===== src/rtl/uart_tx_flow.sv =====
// 8N1 UART transmitter fed by a small byte FIFO over valid/ready.
// A new frame starts only while the synchronised clear-to-send is high.
module uart_tx_flow #(
  parameter int unsigned CLKS_PER_BIT = 868,
  parameter int unsigned FIFO_DEPTH   = 4
) (
  input  logic                          clk,
  input  logic                          rst,
  input  logic [7:0]                    data_in,
  input  logic                          data_valid,
  output logic                          data_ready,
  input  logic                          cts,
  output logic                          tx,
  output logic                          busy,
  output logic                          tx_buffer_empty,
  output logic [$clog2(FIFO_DEPTH):0]   fifo_count
);

  localparam int unsigned AW = $clog2(FIFO_DEPTH);
  localparam int unsigned CW = $clog2(CLKS_PER_BIT);
  localparam logic [CW-1:0] BAUD_LAST  = CW'(CLKS_PER_BIT - 1);
  localparam logic [AW:0]   FULL_COUNT = (AW + 1)'(FIFO_DEPTH);

  typedef enum logic [1:0] {
    IDLE,
    START,
    DATA,
    STOP
  } state_t;

  state_t          r_state;
  state_t          w_next_state;

  logic [7:0]      r_mem [FIFO_DEPTH];
  logic [AW-1:0]   r_wr_ptr;
  logic [AW-1:0]   r_rd_ptr;
  logic [AW:0]     r_count;

  logic            r_cts_meta;
  logic            r_cts_sync;

  logic [CW-1:0]   r_baud;
  logic [2:0]      r_bit_idx;
  logic [7:0]      r_shift;
  logic            r_tx;

  logic            w_push;
  logic            w_pop;
  logic            w_baud_done;
  logic            w_tx_d;

  assign data_ready      = (r_count != FULL_COUNT);
  assign tx_buffer_empty = (r_count == '0);
  assign fifo_count      = r_count;
  assign busy            = (r_state != IDLE);
  assign tx              = r_tx;

  assign w_push      = data_valid && data_ready;
  assign w_baud_done = (r_baud == BAUD_LAST);

  // Storage needs no reset: only entries below r_count are ever read.
  always_ff @(posedge clk) begin
    if (w_push) begin
      r_mem[r_wr_ptr] <= data_in;
    end
  end

  always_ff @(posedge clk or negedge rst) begin
    if (!rst) begin
      r_wr_ptr <= '0;
      r_rd_ptr <= '0;
      r_count  <= '0;
    end else begin
      if (w_push) begin
        r_wr_ptr <= r_wr_ptr + AW'(1);
      end
      if (w_pop) begin
        r_rd_ptr <= r_rd_ptr + AW'(1);
      end
      case ({w_push, w_pop})
        2'b10:   r_count <= r_count + (AW + 1)'(1);
        2'b01:   r_count <= r_count - (AW + 1)'(1);
        default: r_count <= r_count;
      endcase
    end
  end

  always_ff @(posedge clk or negedge rst) begin
    if (!rst) begin
      r_cts_meta <= 1'b0;
      r_cts_sync <= 1'b0;
    end else begin
      r_cts_meta <= cts;
      r_cts_sync <= r_cts_meta;
    end
  end

  always_ff @(posedge clk or negedge rst) begin
    if (!rst) begin
      r_state <= IDLE;
    end else begin
      r_state <= w_next_state;
    end
  end

  always_comb begin
    w_next_state = r_state;
    w_pop        = 1'b0;
    w_tx_d       = 1'b1;
    case (r_state)
      IDLE: begin
        if (!tx_buffer_empty && r_cts_sync) begin
          w_pop        = 1'b1;
          w_next_state = START;
        end
      end
      START: begin
        w_tx_d = 1'b0;
        if (w_baud_done) begin
          w_next_state = DATA;
        end
      end
      DATA: begin
        w_tx_d = r_shift[0];
        if (w_baud_done && (r_bit_idx == 3'd7)) begin
          w_next_state = STOP;
        end
      end
      STOP: begin
        if (w_baud_done) begin
          w_next_state = IDLE;
        end
      end
      default: w_next_state = IDLE;
    endcase
  end

  always_ff @(posedge clk or negedge rst) begin
    if (!rst) begin
      r_baud    <= '0;
      r_bit_idx <= '0;
      r_shift   <= '0;
      r_tx      <= 1'b1;
    end else begin
      if ((r_state == IDLE) || w_baud_done) begin
        r_baud <= '0;
      end else begin
        r_baud <= r_baud + CW'(1);
      end

      if (r_state != DATA) begin
        r_bit_idx <= '0;
      end else if (w_baud_done) begin
        r_bit_idx <= r_bit_idx + 3'd1;
      end

      if (w_pop) begin
        r_shift <= r_mem[r_rd_ptr];
      end else if ((r_state == DATA) && w_baud_done) begin
        r_shift <= {1'b0, r_shift[7:1]};
      end

      // Line level lags the state by one cycle so it is glitch-free.
      r_tx <= w_tx_d;
    end
  end

endmodule


===== config.mk =====
export PLATFORM = asap7
export DESIGN_NAME = uart_tx_flow
export DESIGN_NICKNAME = d
export VERILOG_FILES = /design/src/rtl/uart_tx_flow.sv
export SDC_FILE = /design/constraint.sdc
export NUM_CORES = 1
export LEC_CHECK = 0
export ABC_AREA = 0
export BUFFER_PORTS_ARGS = -buffer_cell BUFx2_ASAP7_75t_R
export CAP_MARGIN = 20
export CORE_MARGIN = 1.5
export CORE_UTILIZATION = 55
export CORNER = BC
export DETAILED_ROUTE_END_ITERATION = 6
export GPL_TIMING_DRIVEN = 0
export PLACE_DENSITY = 0.75
export SYNTH_ARGS = -nofsm -noshare
export SYNTH_HDL_FRONTEND = slang
export SYNTH_SLANG_ARGS = --single-unit

===== constraint.sdc =====
# times in ps, capacitances in fF
create_clock -name clk -period 470 [get_ports clk]
set_clock_uncertainty 20 [all_clocks]
set_input_delay 94 -clock clk [delete_from_list [all_inputs] [get_ports clk]]
set_output_delay 94 -clock clk [all_outputs]
set_load 1 [all_outputs]

# --- Yosys cells after proc, flatten, opt, wreduce, memory -nomap -nowiden ---
# Memories as Yosys holds them, arrays and structs flattened.
# Index checks and enable logic that the tools add are counted.
word_totals:
  latch_bits: 0
  elab_cells: 59
  memories: 1
  output_inout_bits: 7
  ram_bits: 32
  register_bits: 33
  mem_bits_ro: 0
classes:
  addsub: 6
  reduce_logical: 13
  mux: 16
  bitwise: 0
  eq_ne: 13
  div_mod_pow: 0
  mul: 0
  magnitude_cmp: 0
  shift: 0
mem_list:
  columns: ["name", "depth", "width", "read_ports", "rd_ports_with_merged_regs", "wr", "line", "rtl"]
  rows:
  - ["r_mem", 4, 8, 1, 0, 1, "34", "logic [7:0] r_mem [FIFO_DEPTH];"]
ops:
  columns: ["operator", "n"]
  rows:
  - ["$mux W8", 2]
  - ["$add A10 B1 Y10 const B", 1]
  - ["$eq A10 B10 Y1 const B", 1]
  - ["$mux W10", 1]
  - ["$ne A2 B2 Y1 const B", 5]
  - ["$mux W2", 4]
  - ["$pmux W2 S4", 1]
  - ["$reduce_bool A2 Y1", 4]
  - ["$add A3 B1 Y3 const B", 2]
  - ["$eq A2 B2 Y1 const B", 3]
  - ["$mux W3", 2]
  - ["$pmux W3 S2", 1]
  - ["$add A2 B1 Y2 const B", 2]
  - ["$eq A2 B1 Y1 const B", 2]
  - ["$logic_and A1 B1 Y1", 4]
  - ["$mux W1", 4]
  - ["$reduce_and A4 Y1", 1]
  - ["$eq A3 B3 Y1 const B", 1]
  - ["$logic_not A3 Y1", 1]
  - ["$ne A3 B3 Y1 const B", 1]
  - ["$sub A3 B1 Y3 const B", 1]
  - ["$logic_not A2 Y1", 1]
  - ["$pmux W1 S2", 1]
  - ["$logic_not A1 Y1", 1]
  - ["$logic_or A1 B1 Y1", 1]

# --- Logic depth before layout (Yosys ltp) ---
# Gate-level depths: netlist of run 1.
logic_depth:
  word_depth: 7
  mapped_depth: 7

# --- Worst setup path before layout of run 1 ---
# OpenSTA, ideal clock, no wires.
synth_path:
  kind: "input to register"
  start: "input port data_valid"
  end: "memory r_mem[1][0]"
  cell_stages: 5
  required_time_ps: 434.8
  path_buffers: 2
  path_slack_ps: 250.4
  arrival_ps: 184.4
  setup_time_ps: 15.2
  cell_sequence: "OA211x2 BUFx3 BUFx2 AND3x1 AO21x1"
synth_between:
  elab_chain_cells: 3
synth_rtl:
  columns: ["element", "line", "rtl"]
  rows:
  - ["from (decl)", "10", "input logic data_valid,"]
  - ["$logic_and A1 B1 Y1", "58", "assign w_push = data_valid && data_ready;"]
  - ["$mux W1", "63", "if (w_push) begin"]
  - ["$mux W1 (not written as such)", "64", "r_mem[r_wr_ptr] <= data_in;"]
  - ["to (decl)", "34", null]
# No other way between the ends.

# --- Worst setup path in the final report of run 1 ---
layout_path:
  start: "register r_count[2] (netlist: fifo_count[2])"
  end: "output port tx_buffer_empty"
layout_between:
  elab_chain_cells: 1
layout_rtl:
  columns: ["element", "line", "rtl"]
  rows:
  - ["from (decl)", "37", "logic [AW:0] r_count;"]
  - ["from (signal assigned)", "81", "2'b10: r_count <= r_count + (AW + 1)'(1);"]
  - ["from (signal assigned)", "82", "2'b01: r_count <= r_count - (AW + 1)'(1);"]
  - ["from (signal assigned)", "83", "default: r_count <= r_count;"]
  - ["$logic_not A3 Y1", "53", "assign tx_buffer_empty = (r_count == '0);"]
  - ["to (decl)", "15", "output logic tx_buffer_empty,"]
# No other way between the ends.

==> results of run 1 <==
flip-flops by register name, summed over array words and instances, names as in the netlist:
name,cells
r_cts_meta,1
r_wr_ptr,2
r_rd_ptr,2
tx,1
r_mem,32
r_shift,8
fifo_count,3
r_baud,10
r_state,2
r_bit_idx,3
r_cts_sync,1
final cells by class:
cell class	count	area share
plain buffers	15	0.02479
clock buffers	15	0.02869
clock inverters	1	0.001393
inverters	58	0.04847
multi-input cells	202	0.3900
flip-flops and latches	65	0.4173
well taps	66	0.03677
tie cells	33	0.02758
repair buffers	18	0.02507
per-layer routing:
metal,GRT usage,up-vias
M7,0,-
M6,0,0
M5,0.02285,0
M4,0.01738,23
M3,0.1439,183
M2,0.1562,1665
M1,-,1236
report_power, final:
group,switching [mW],internal [mW],total [mW],leakage (nW)
combinational,0.192,0.201,0.393,17.7
sequential,0.0555,0.325,0.381,8.64
clock,0.0731,0.0705,0.144,1.16
total,0.321,0.596,0.917,27.5
stage by stage:
step                hold WS, ps  std cells
global route              12.62        473
finish                    11.54        473
CTS                       11.71        473
detailed placement        11.53        457
global placement          10.93        457
floorplan                 10.83        373
final timing paths:
| kind | start | end | slack (ps) | cells after the start |
|---|---|---|---|---|
| setup / recovery | fifo_count[2] | tx_buffer_empty | 198 | 4 |
| hold / removal | r_cts_meta | r_cts_sync | 12 | 1 |
| setup reg to reg | r_baud[0] | r_baud[8] | 252 | 4 |
| hold reg to reg | r_cts_meta | r_cts_sync | 12 | 1 |
| max in group asynchronous | rst | tx | 332 | 1 |
| min in group asynchronous | rst | r_cts_sync | 43 | 1 |
kinds of logic after synthesis:
kind of cell / count (synthesis) / synth area share
compound gates: 80 / 0.1830
flops: 65 / 0.4735
buf+inv: 73 / 0.08312
xor+xnor: 10 / 0.03508
simple gates: 112 / 0.2244
other cells: 1 / 0.0009482
cell usage after synthesis (2+ instances only):
cell | number | share of area
INVx1 | 58 | 0.055
AND3x1 | 43 | 0.082
AO21x1 | 36 | 0.068
DFFASRHQNx1 | 33 | 0.27
DFFHQNx1 | 32 | 0.20
NAND2x1 | 27 | 0.051
OA211x2 | 18 | 0.046
OA21x2 | 13 | 0.029
AND2x2 | 11 | 0.021
BUFx2 | 9 | 0.014
OR3x1 | 9 | 0.017
XNOR2x2 | 7 | 0.024
AO221x2 | 6 | 0.021
OR4x1 | 5 | 0.011
BUFx3 | 4 | 0.0076
OAI21x1 | 4 | 0.010
OR2x2 | 4 | 0.0076
NOR2x1 | 3 | 0.0057
AND4x1 | 2 | 0.0044
AND5x1 | 2 | 0.0051
BUFx6f | 2 | 0.0063
OA33x2 | 2 | 0.0063
OR3x2 | 2 | 0.0044
XOR2x2 | 2 | 0.0070
cell usage in the layout, fill, tap and decap left out, types with 2 or more instances in the layout:
| cell | n |
|---|---|
| OA33x2 | 2 |
| AO221x2 | 6 |
| OR3x1 | 9 |
| NOR2x1 | 3 |
| AO21x1 | 36 |
| OA21x2 | 13 |
| XNOR2x2 | 7 |
| BUFx12 | 2 |
| OR2x2 | 4 |
| INVx1 | 58 |
| TIEHIx1 | 33 |
| DFFHQNx1 | 32 |
| AND5x1 | 2 |
| OR3x2 | 2 |
| BUFx6f | 2 |
| AND4x1 | 2 |
| OA211x2 | 18 |
| DFFASRHQNx1 | 33 |
| AND2x2 | 11 |
| BUFx3 | 4 |
| BUFx2 | 38 |
| OR4x1 | 5 |
| BUFx4f | 2 |
| OAI21x1 | 4 |
| XOR2x2 | 2 |
| NAND2x1 | 27 |
| AND3x1 | 43 |
==> impl_metrics.py, run 1 <==
metrics = {
    "status": {
        "run_status": "finished, final reports clean",
    },
    "floorplanning": {
        "ios": 19,
        "initial_core_util": 0.5673,
        "dieHeight_um": 12.16,
        "num_rows": 33,
        "core_area_um2": 81.31,
        "die_w_um": 12.16,
        "die_area_um2": 147.8,
    },
    "timing": {
        "min_period_over_period": 0.5782,
        "fin_crit_ps": 271.8,
        "finalSetupViolations": 0,
        "maxSlewViolCount": 0,
        "setup_slack_ps": 198.2,
        "max_clock_freq_mhz": 3680,
        "slew_headroom": 0.6480,
        "finalHoldViolCount": 0,
        "worst_slew_pin_slew_ps": 112.6,
        "grt_setup_unrepaired": "false",
        "finalSetupTns_ps": 0,
    },
    "synthesis": {
        "ys_async_sr_fraction": 0.5077,
        "syn_avg_cell_area_um2": 0.1353,
        "yosysWarnings": 1,
        "synth-main-ff-cell": "DFFASRHQNx1",
        "syn_inst": 341,
        "yosysUniqueCellTypes": 31,
        "syn_area_um2": 46.13,
        "yosysSeqAreaShare": 0.4735,
        "synth_seq_cells": 65,
    },
    "route": {
        "ant_nets": 0,
        "drt-initial-drc-count": 68,
        "dr.max_layer_used": "M5",
        "dr.pass1.iters": 4,
        "drt_wl_total_um": 831,
        "drc": 0,
        "via_per_inst": 6.569,
        "m3_length_um": 421,
        "routed-wl-m4_um": 80,
        "num_vias": 3107,
        "wl_per_cell_um": 1.757,
        "wl_m2_um": 309,
    },
    "clocking": {
        "cts_sinks": 65,
        "post_cts_resize_count": 0,
        "htreeDepth": 3,
        "cts_tree": "built",
        "ctsHoldBuffers": 0,
        "numCtsBuffers": 9,
        "cts_setup_buffers": 0,
        "cts_buffer_depth": 2,
        "clock_latency_ps": 45,
        "root_buffer": "BUFx2",
        "clk_pin_slew_worst_paths_ps": 22,
    },
    "global_route": {
        "grt_pass1_wl_um": 1339,
        "grt_use_total": 0.06995,
        "overflow": 0,
        "grt_pass1_vias": 2840,
        "grt_max_degree": 34,
    },
    "layout": {
        "regArea_um2": 21.84,
        "insertedDiodeCount": 0,
        "area.growth.synth_to_final_pct": 13.46,
        "final_core_util": 0.6437,
        "multi_input_area_um2": 20.41,
        "final_nets": 414,
        "fin_area_um2": 52.34,
        "drive_above_1_share": 0.2850,
        "fillers": 437,
    },
    "worst_setup_path": {
        "cp_slowest_cell": "DFFASRHQNx1",
        "crit_required_ps": 356,
        "critPathBufInv": 3,
        "critical_path_class": "reg2out",
        "cp-start-kind": "flip-flop",
        "path_delay_family": "buffers and inverters",
        "critical-path-max-stage-delay_ps": 42,
        "crit_chain": "BUFx3 -> AND3x1 -> BUFx6f -> BUFx2",
        "crit_arrival_ps": 158,
        "cp_max_fo": 8,
        "critPathCaptureType": "output port",
    },
    "flow_run": {
        "maxCapViolCount": 0,
    },
    "placed_design": {
        "gp_congestion": 0.5219,
        "numPortBuffers": 18,
        "post-dp-hpwl_um": 584.2,
        "preCtsSetupSlack_ps": 225.0,
        "place_area_um2": 50.77,
    },
    "pwr": {
        "power_leakage_nw": 27.55,
        "ir_drop_mv": 3.819,
        "power_mw": 0.9170,
        "p_per_area_nw_per_um2": 17520,
    },
    "hold_path": {
        "hold_path.class": "reg2reg",
    },
}
Power figures use the tool's default switching activity.
==> run 2, diff against run 1 <==
--- a/config.mk
+++ b/config.mk
@@ -13,7 +13,7 @@
 export CORNER = BC
 export DETAILED_ROUTE_END_ITERATION = 6
 export GPL_TIMING_DRIVEN = 0
-export PLACE_DENSITY = 0.75
+export PLACE_DENSITY = 0.78
 export SYNTH_ARGS = -nofsm -noshare
 export SYNTH_HDL_FRONTEND = slang
 export SYNTH_SLANG_ARGS = --single-unit
==> constraint.sdc (replaced) <==
# times in ps, capacitances in fF
create_clock -name clk -period 230 [get_ports clk]
set_clock_uncertainty 20 [all_clocks]
set_input_delay 46 -clock clk [delete_from_list [all_inputs] [get_ports clk]]
set_output_delay 46 -clock clk [all_outputs]
set_load 1 [all_outputs]
==> run 2 against run 1 <==
Highest routed layer unchanged. Sequential share of layout area is 0.40 points lower. Cell count increased by 1.5%. Core utilization increased by 0.63 points. Sequential power grew 100%. First-iteration DRC count is 47% higher. Non-clock buffer count is 7 higher. Die area is the same. Total power rose by 100%. Count of clock-buffer cells in the layout shrank 1. Worst setup slack got worse by 190 ps. Via count increased by 3.7%. Combinational power grew 110%.
==> impl_metrics.py, run 2 (synthesis results as in run 1) <==
metrics = {
    "layout": {
        "regArea_um2": 21.84,
        "layout_common_cells": "58 x INVx1, 43 x AND3x1, 42 x BUFx2",
        "largest_reg_flops": 32,
        "fillers": 425,
        "reg.largest.list": "r_mem x32, r_baud x10, r_shift x8",
        "fin_cells": 480,
        "drive_above_1_share": 0.2971,
        "final_common_cell": "INVx1",
        "final_nets": 421,
        "area.growth.synth_to_final_pct": 14.57,
        "top_register": "r_mem",
        "multi_input_area_um2": 20.41,
        "insertedDiodeCount": 0,
    },
    "timing": {
        "min_period_over_period": 0.9653,
        "worst_slew_pin_slew_ps": 119.4,
        "slew_headroom": 0.6268,
        "finalSetupTns_ps": 0,
        "maxSlewViolCount": 0,
        "fin_crit_ps": 222.0,
        "grt_setup_unrepaired": "false",
        "finalSetupViolations": 0,
        "finalHoldViolCount": 0,
        "max_clock_freq_mhz": 4504,
    },
    "global_route": {
        "grt_pass1_wl_um": 1357,
        "grt_use_total": 0.06970,
        "overflow": 0,
        "grt_pass1_vias": 2960,
        "grt_max_degree": 34,
    },
    "pwr": {
        "p_int_mw": 1.220,
        "power_frac_clock": 0.155,
        "p_per_area_nw_per_um2": 35560,
        "ir_drop_mv": 6.779,
        "power.share.combinational": 0.431,
        "netSwitchingPower_mw": 0.6592,
        "p_seq_frac": 0.414,
        "power_leakage_nw": 27.90,
        "switching_share": 0.3507,
    },
    "hold_path": {
        "hold_path.class": "in2async",
    },
    "worst_setup_path": {
        "cp_slowest_cell": "DFFASRHQNx1",
        "crit_required_ps": 164,
        "critPathCaptureType": "output port",
        "reg2reg_to": "r_baud[8]",
        "crit_chain": "BUFx3 -> AND3x1 -> BUFx6f -> BUFx2",
        "path_delay_family": "buffers and inverters",
        "r2r-start": "r_baud[2]",
        "crit_arrival_ps": 156,
        "critPathBufInv": 3,
        "critical_path_class": "reg2out",
        "cp-start-kind": "flip-flop",
        "reg2reg_depth": 4,
        "cp_max_fo": 8,
        "critical-path-max-stage-delay_ps": 42,
        "r2r_slack_ps": 10,
    },
    "floorplanning": {
        "core_area_um2": 81.31,
        "die_area_um2": 147.8,
        "initial_core_util": 0.5673,
        "die_w_um": 12.16,
        "num_rows": 33,
        "ios": 19,
        "dieHeight_um": 12.16,
    },
    "route": {
        "drt-initial-drc-count": 100,
        "drc": 0,
        "via_per_inst": 6.713,
        "ant_nets": 0,
        "wl_per_cell_um": 1.727,
        "drt_wl_total_um": 829,
        "num_vias": 3222,
        "dr.pass1.iters": 4,
    },
    "clocking": {
        "numCtsBuffers": 9,
        "htreeDepth": 3,
        "cts_buffer_depth": 2,
        "clk_pin_slew_worst_paths_ps": 24,
        "cts_tree": "built",
        "root_buffer": "BUFx2",
        "cts_sinks": 65,
        "post_cts_resize_count": 0,
        "clock_latency_ps": 46,
    },
    "status": {
        "run_status": "finished, final reports clean",
    },
    "placed_design": {
        "post-dp-hpwl_um": 591.9,
        "gp_congestion": 0.5439,
        "numPortBuffers": 18,
        "placedCellCount": 457,
    },
    "flow_run": {
        "maxCapViolCount": 0,
    },
}
run 2: cell count changes in the layout (fill, tap and decap cells not counted), sizes merged:
cell,previous run,this run
BUF,48,54
INV,59,60
run 2: stage by stage:
step	instance area, um^2	util	hold slack, ps	total power [mW]	worst slack (ps)
global route	52.85	0.6500	3.510	1.942	0.9418
detailed placement	50.77	0.6244	11.51	1.589	14.92
floorplan	47.53	-	0.2083	1.478	22.17
finish	52.85	0.6500	3.974	1.879	7.981
global placement	50.77	0.6244	11.32	1.578	16.22
CTS	52.68	0.6478	5.007	1.872	4.344
run 2: final cells by class:
cell class	count	share of cell area
buffer	15	0.02455
clock buffer	14	0.02648
clock inverter	2	0.002759
inverter	58	0.04800
multi-input combinational	202	0.3862
sequential	65	0.4132
tap	66	0.03641
tie	33	0.02731
timing repair buffer	25	0.03503
run 2: what timing repair did:
item                       CTS  global route
hold buffers                 5             0
setup buffers                0             2
hold endpoints to repair    20             0
setup endpoints to repair    0             2
run 2: routing by layer:
metal	wire, um	share of wire	track usage
M7	0	0	0
M2	308	0.37	0.1627
M6	0	0	0
M5	19	0.023	0.02065
M3	417	0.50	0.1400
M4	83	0.10	0.01631
run 2: worst max path at each step:
stage / startpoint / to / slack, ps / depth (start not counted)
6_report: fifo_count[2] / tx_buffer_empty / 8 / 4
3_3_place_gp: r_baud[1] / r_baud[8] / 16 / 4
5_1_grt: fifo_count[2] / tx_buffer_empty / 0.9 / 4
4_1_cts: fifo_count[0] / data_ready / 4 / 3
3_5_place_dp: r_baud[0] / r_baud[8] / 15 / 4
2_1_floorplan: r_baud[1] / r_baud[8] / 22 / 4
run 2: power by group through the flow:
stage                     clock (mW)  sequential, mW  combinational [mW]
after floorplan                    0           0.780               0.698
after global placement             0           0.792               0.786
after detailed placement           0           0.794               0.795
after CTS                      0.294           0.778               0.800
after global routing           0.307           0.786               0.849
final                          0.292           0.777               0.810
==> run 3, diff against run 2 <==
--- a/config.mk
+++ b/config.mk
@@ -13,7 +13,8 @@
 export CORNER = BC
 export DETAILED_ROUTE_END_ITERATION = 6
 export GPL_TIMING_DRIVEN = 0
-export PLACE_DENSITY = 0.78
+export PLACE_DENSITY = 0.75
+export RECOVER_POWER = 100
 export SYNTH_ARGS = -nofsm -noshare
 export SYNTH_HDL_FRONTEND = slang
 export SYNTH_SLANG_ARGS = --single-unit
==> constraint.sdc (replaced) <==
# times in ps, capacitances in fF
create_clock -name clk -period 250 [get_ports clk]
set_clock_uncertainty 20 [all_clocks]
set_input_delay 50 -clock clk [delete_from_list [all_inputs] [get_ports clk]]
set_output_delay 50 -clock clk [all_outputs]
set_load 1 [all_outputs]
==> run 3 against run 2 <==
Count of clock-buffer cells in the layout grew 1. Register-to-register slack gained 17 ps. Flip-flop and latch count is the same. Total power shrank 8.4%. Core utilization shrank 0.59 points. Cell count shrank 0.83%. Critical endpoint is now busy.
==> impl_metrics.py, run 3 (synthesis results as in run 1) <==
metrics = {
    "layout": {
        "fin_cells": 476,
        "reg.largest.list": "r_mem x32, r_baud x10, r_shift x8",
        "insertedDiodeCount": 0,
        "largest_reg_flops": 32,
        "fillers": 444,
        "drive_above_1_share": 0.2854,
        "top_register": "r_mem",
        "final_common_cell": "INVx1",
        "final_nets": 417,
        "fin_area_um2": 52.37,
        "area.growth.synth_to_final_pct": 13.53,
        "final_core_util": 0.6441,
        "layout_common_cells": "58 x INVx1, 45 x BUFx2, 43 x AND3x1",
    },
    "placed_design": {
        "post-dp-hpwl_um": 584.2,
        "place_area_um2": 50.77,
        "gp_congestion": 0.5219,
        "preCtsSetupSlack_ps": 34.50,
        "placedCellCount": 457,
        "numPortBuffers": 18,
    },
    "floorplanning": {
        "core_area_um2": 81.31,
        "num_rows": 33,
        "dieHeight_um": 12.16,
        "initial_core_util": 0.5673,
        "die_area_um2": 147.8,
        "die_w_um": 12.16,
        "ios": 19,
    },
    "hold_path": {
        "holdPathStages": 2,
        "holdPathEnd": "r_mem[0][1]",
        "hp-start": "data_in[1]",
        "hold_path.class": "in2reg",
    },
    "timing": {
        "hold_slack_ps": 2.887,
        "setup_slack_ps": 13.95,
        "maxSlewViolCount": 0,
        "max_clock_freq_mhz": 4236,
        "worst_slew_pin_slew_ps": 112.4,
        "fin_crit_ps": 236.0,
        "finalSetupTns_ps": 0,
        "finalSetupViolations": 0,
        "grt_setup_unrepaired": "false",
        "min_period_over_period": 0.9442,
        "finalHoldViolCount": 0,
        "slew_headroom": 0.6487,
    },
    "worst_setup_path": {
        "critPathBufInv": 1,
        "cp_max_fo": 8,
        "crit_arrival_ps": 166,
        "reg2reg_depth": 6,
        "r2r-start": "fifo_count[0]",
        "cp_slowest_cell": "DFFASRHQNx1",
        "critical_path_class": "reg2out",
        "path_delay_family": "flip-flops",
        "cp-start-kind": "flip-flop",
        "r2r_slack_ps": 28,
        "critPathCaptureType": "output port",
        "reg2reg_to": "r_mem[1][7]",
        "critical-path-max-stage-delay_ps": 59,
        "crit_required_ps": 180,
        "crit_chain": "NAND2x1 -> BUFx2",
    },
    "clocking": {
        "clk_pin_slew_worst_paths_ps": 22,
        "cts_buffer_depth": 2,
        "clock_latency_ps": 45,
        "cts_setup_buffers": 0,
        "root_buffer": "BUFx2",
        "ctsHoldBuffers": 2,
        "cts_tree": "built",
        "cts_sinks": 65,
        "numCtsBuffers": 9,
        "htreeDepth": 3,
        "post_cts_resize_count": 0,
    },
    "route": {
        "num_vias": 3139,
        "drt_wl_total_um": 838,
        "via_per_inst": 6.595,
        "wl_per_cell_um": 1.761,
        "drc": 0,
        "dr.pass1.iters": 4,
        "drt-initial-drc-count": 58,
        "ant_nets": 0,
    },
    "pwr": {
        "ir_drop_mv": 7.180,
        "p_per_area_nw_per_um2": 32880,
        "power_mw": 1.722,
        "power_leakage_nw": 27.34,
    },
    "status": {
        "run_status": "finished, final reports clean",
    },
    "global_route": {
        "grt_use_total": 0.06995,
        "overflow": 0,
        "grt_pass1_vias": 2853,
        "grt_max_degree": 34,
        "grt_pass1_wl_um": 1340,
    },
    "flow_run": {
        "maxCapViolCount": 0,
    },
}
[run 3: metal layers]
| layer | track usage | vias to the layer above | routed length (um) | part of all wire |
|---|---|---|---|---|
| M7 | 0 | - | 0 | 0 |
| M4 | 0.01738 | 27 | 75 | 0.089 |
| M6 | 0 | 0 | 0 | 0 |
| M1 | - | 1242 | - | - |
| M5 | 0.02340 | 0 | 22 | 0.026 |
| M3 | 0.1435 | 172 | 426 | 0.51 |
| M2 | 0.1562 | 1698 | 313 | 0.37 |
[run 3: cell type report]
cell class / instances / area (um^2) / area share
buffer: 15 / 1.181 / 0.02255
clock buffer: 15 / 1.502 / 0.02867
clock inverter: 1 / 0.07290 / 0.001392
inverter: 58 / 2.537 / 0.04844
multi-input combinational: 202 / 20.34 / 0.3884
sequential: 65 / 21.84 / 0.4170
tap: 66 / 1.925 / 0.03675
tie: 33 / 1.443 / 0.02756
timing repair buffer: 21 / 1.531 / 0.02923
[run 3: worst max-delay path by stage]
| stage | start | end | slack, ps | depth (start not counted) |
|---|---|---|---|---|
| finish | r_state[0] | busy | 14 | 2 |
| global route | r_state[0] | busy | 7 | 2 |
| CTS | fifo_count[2] | tx_buffer_empty | 21 | 4 |
| detailed placement | fifo_count[0] | r_mem[1][3] | 34 | 6 |
| global placement | fifo_count[0] | r_mem[1][4] | 36 | 6 |
| floorplan | r_baud[1] | r_baud[8] | 42 | 4 |
[run 3: report_power, final]
group,switching (mW),total [mW],internal (mW)
Sequential,0.104,0.715,0.611
Combinational,0.362,0.736,0.374
Clock,0.138,0.271,0.133
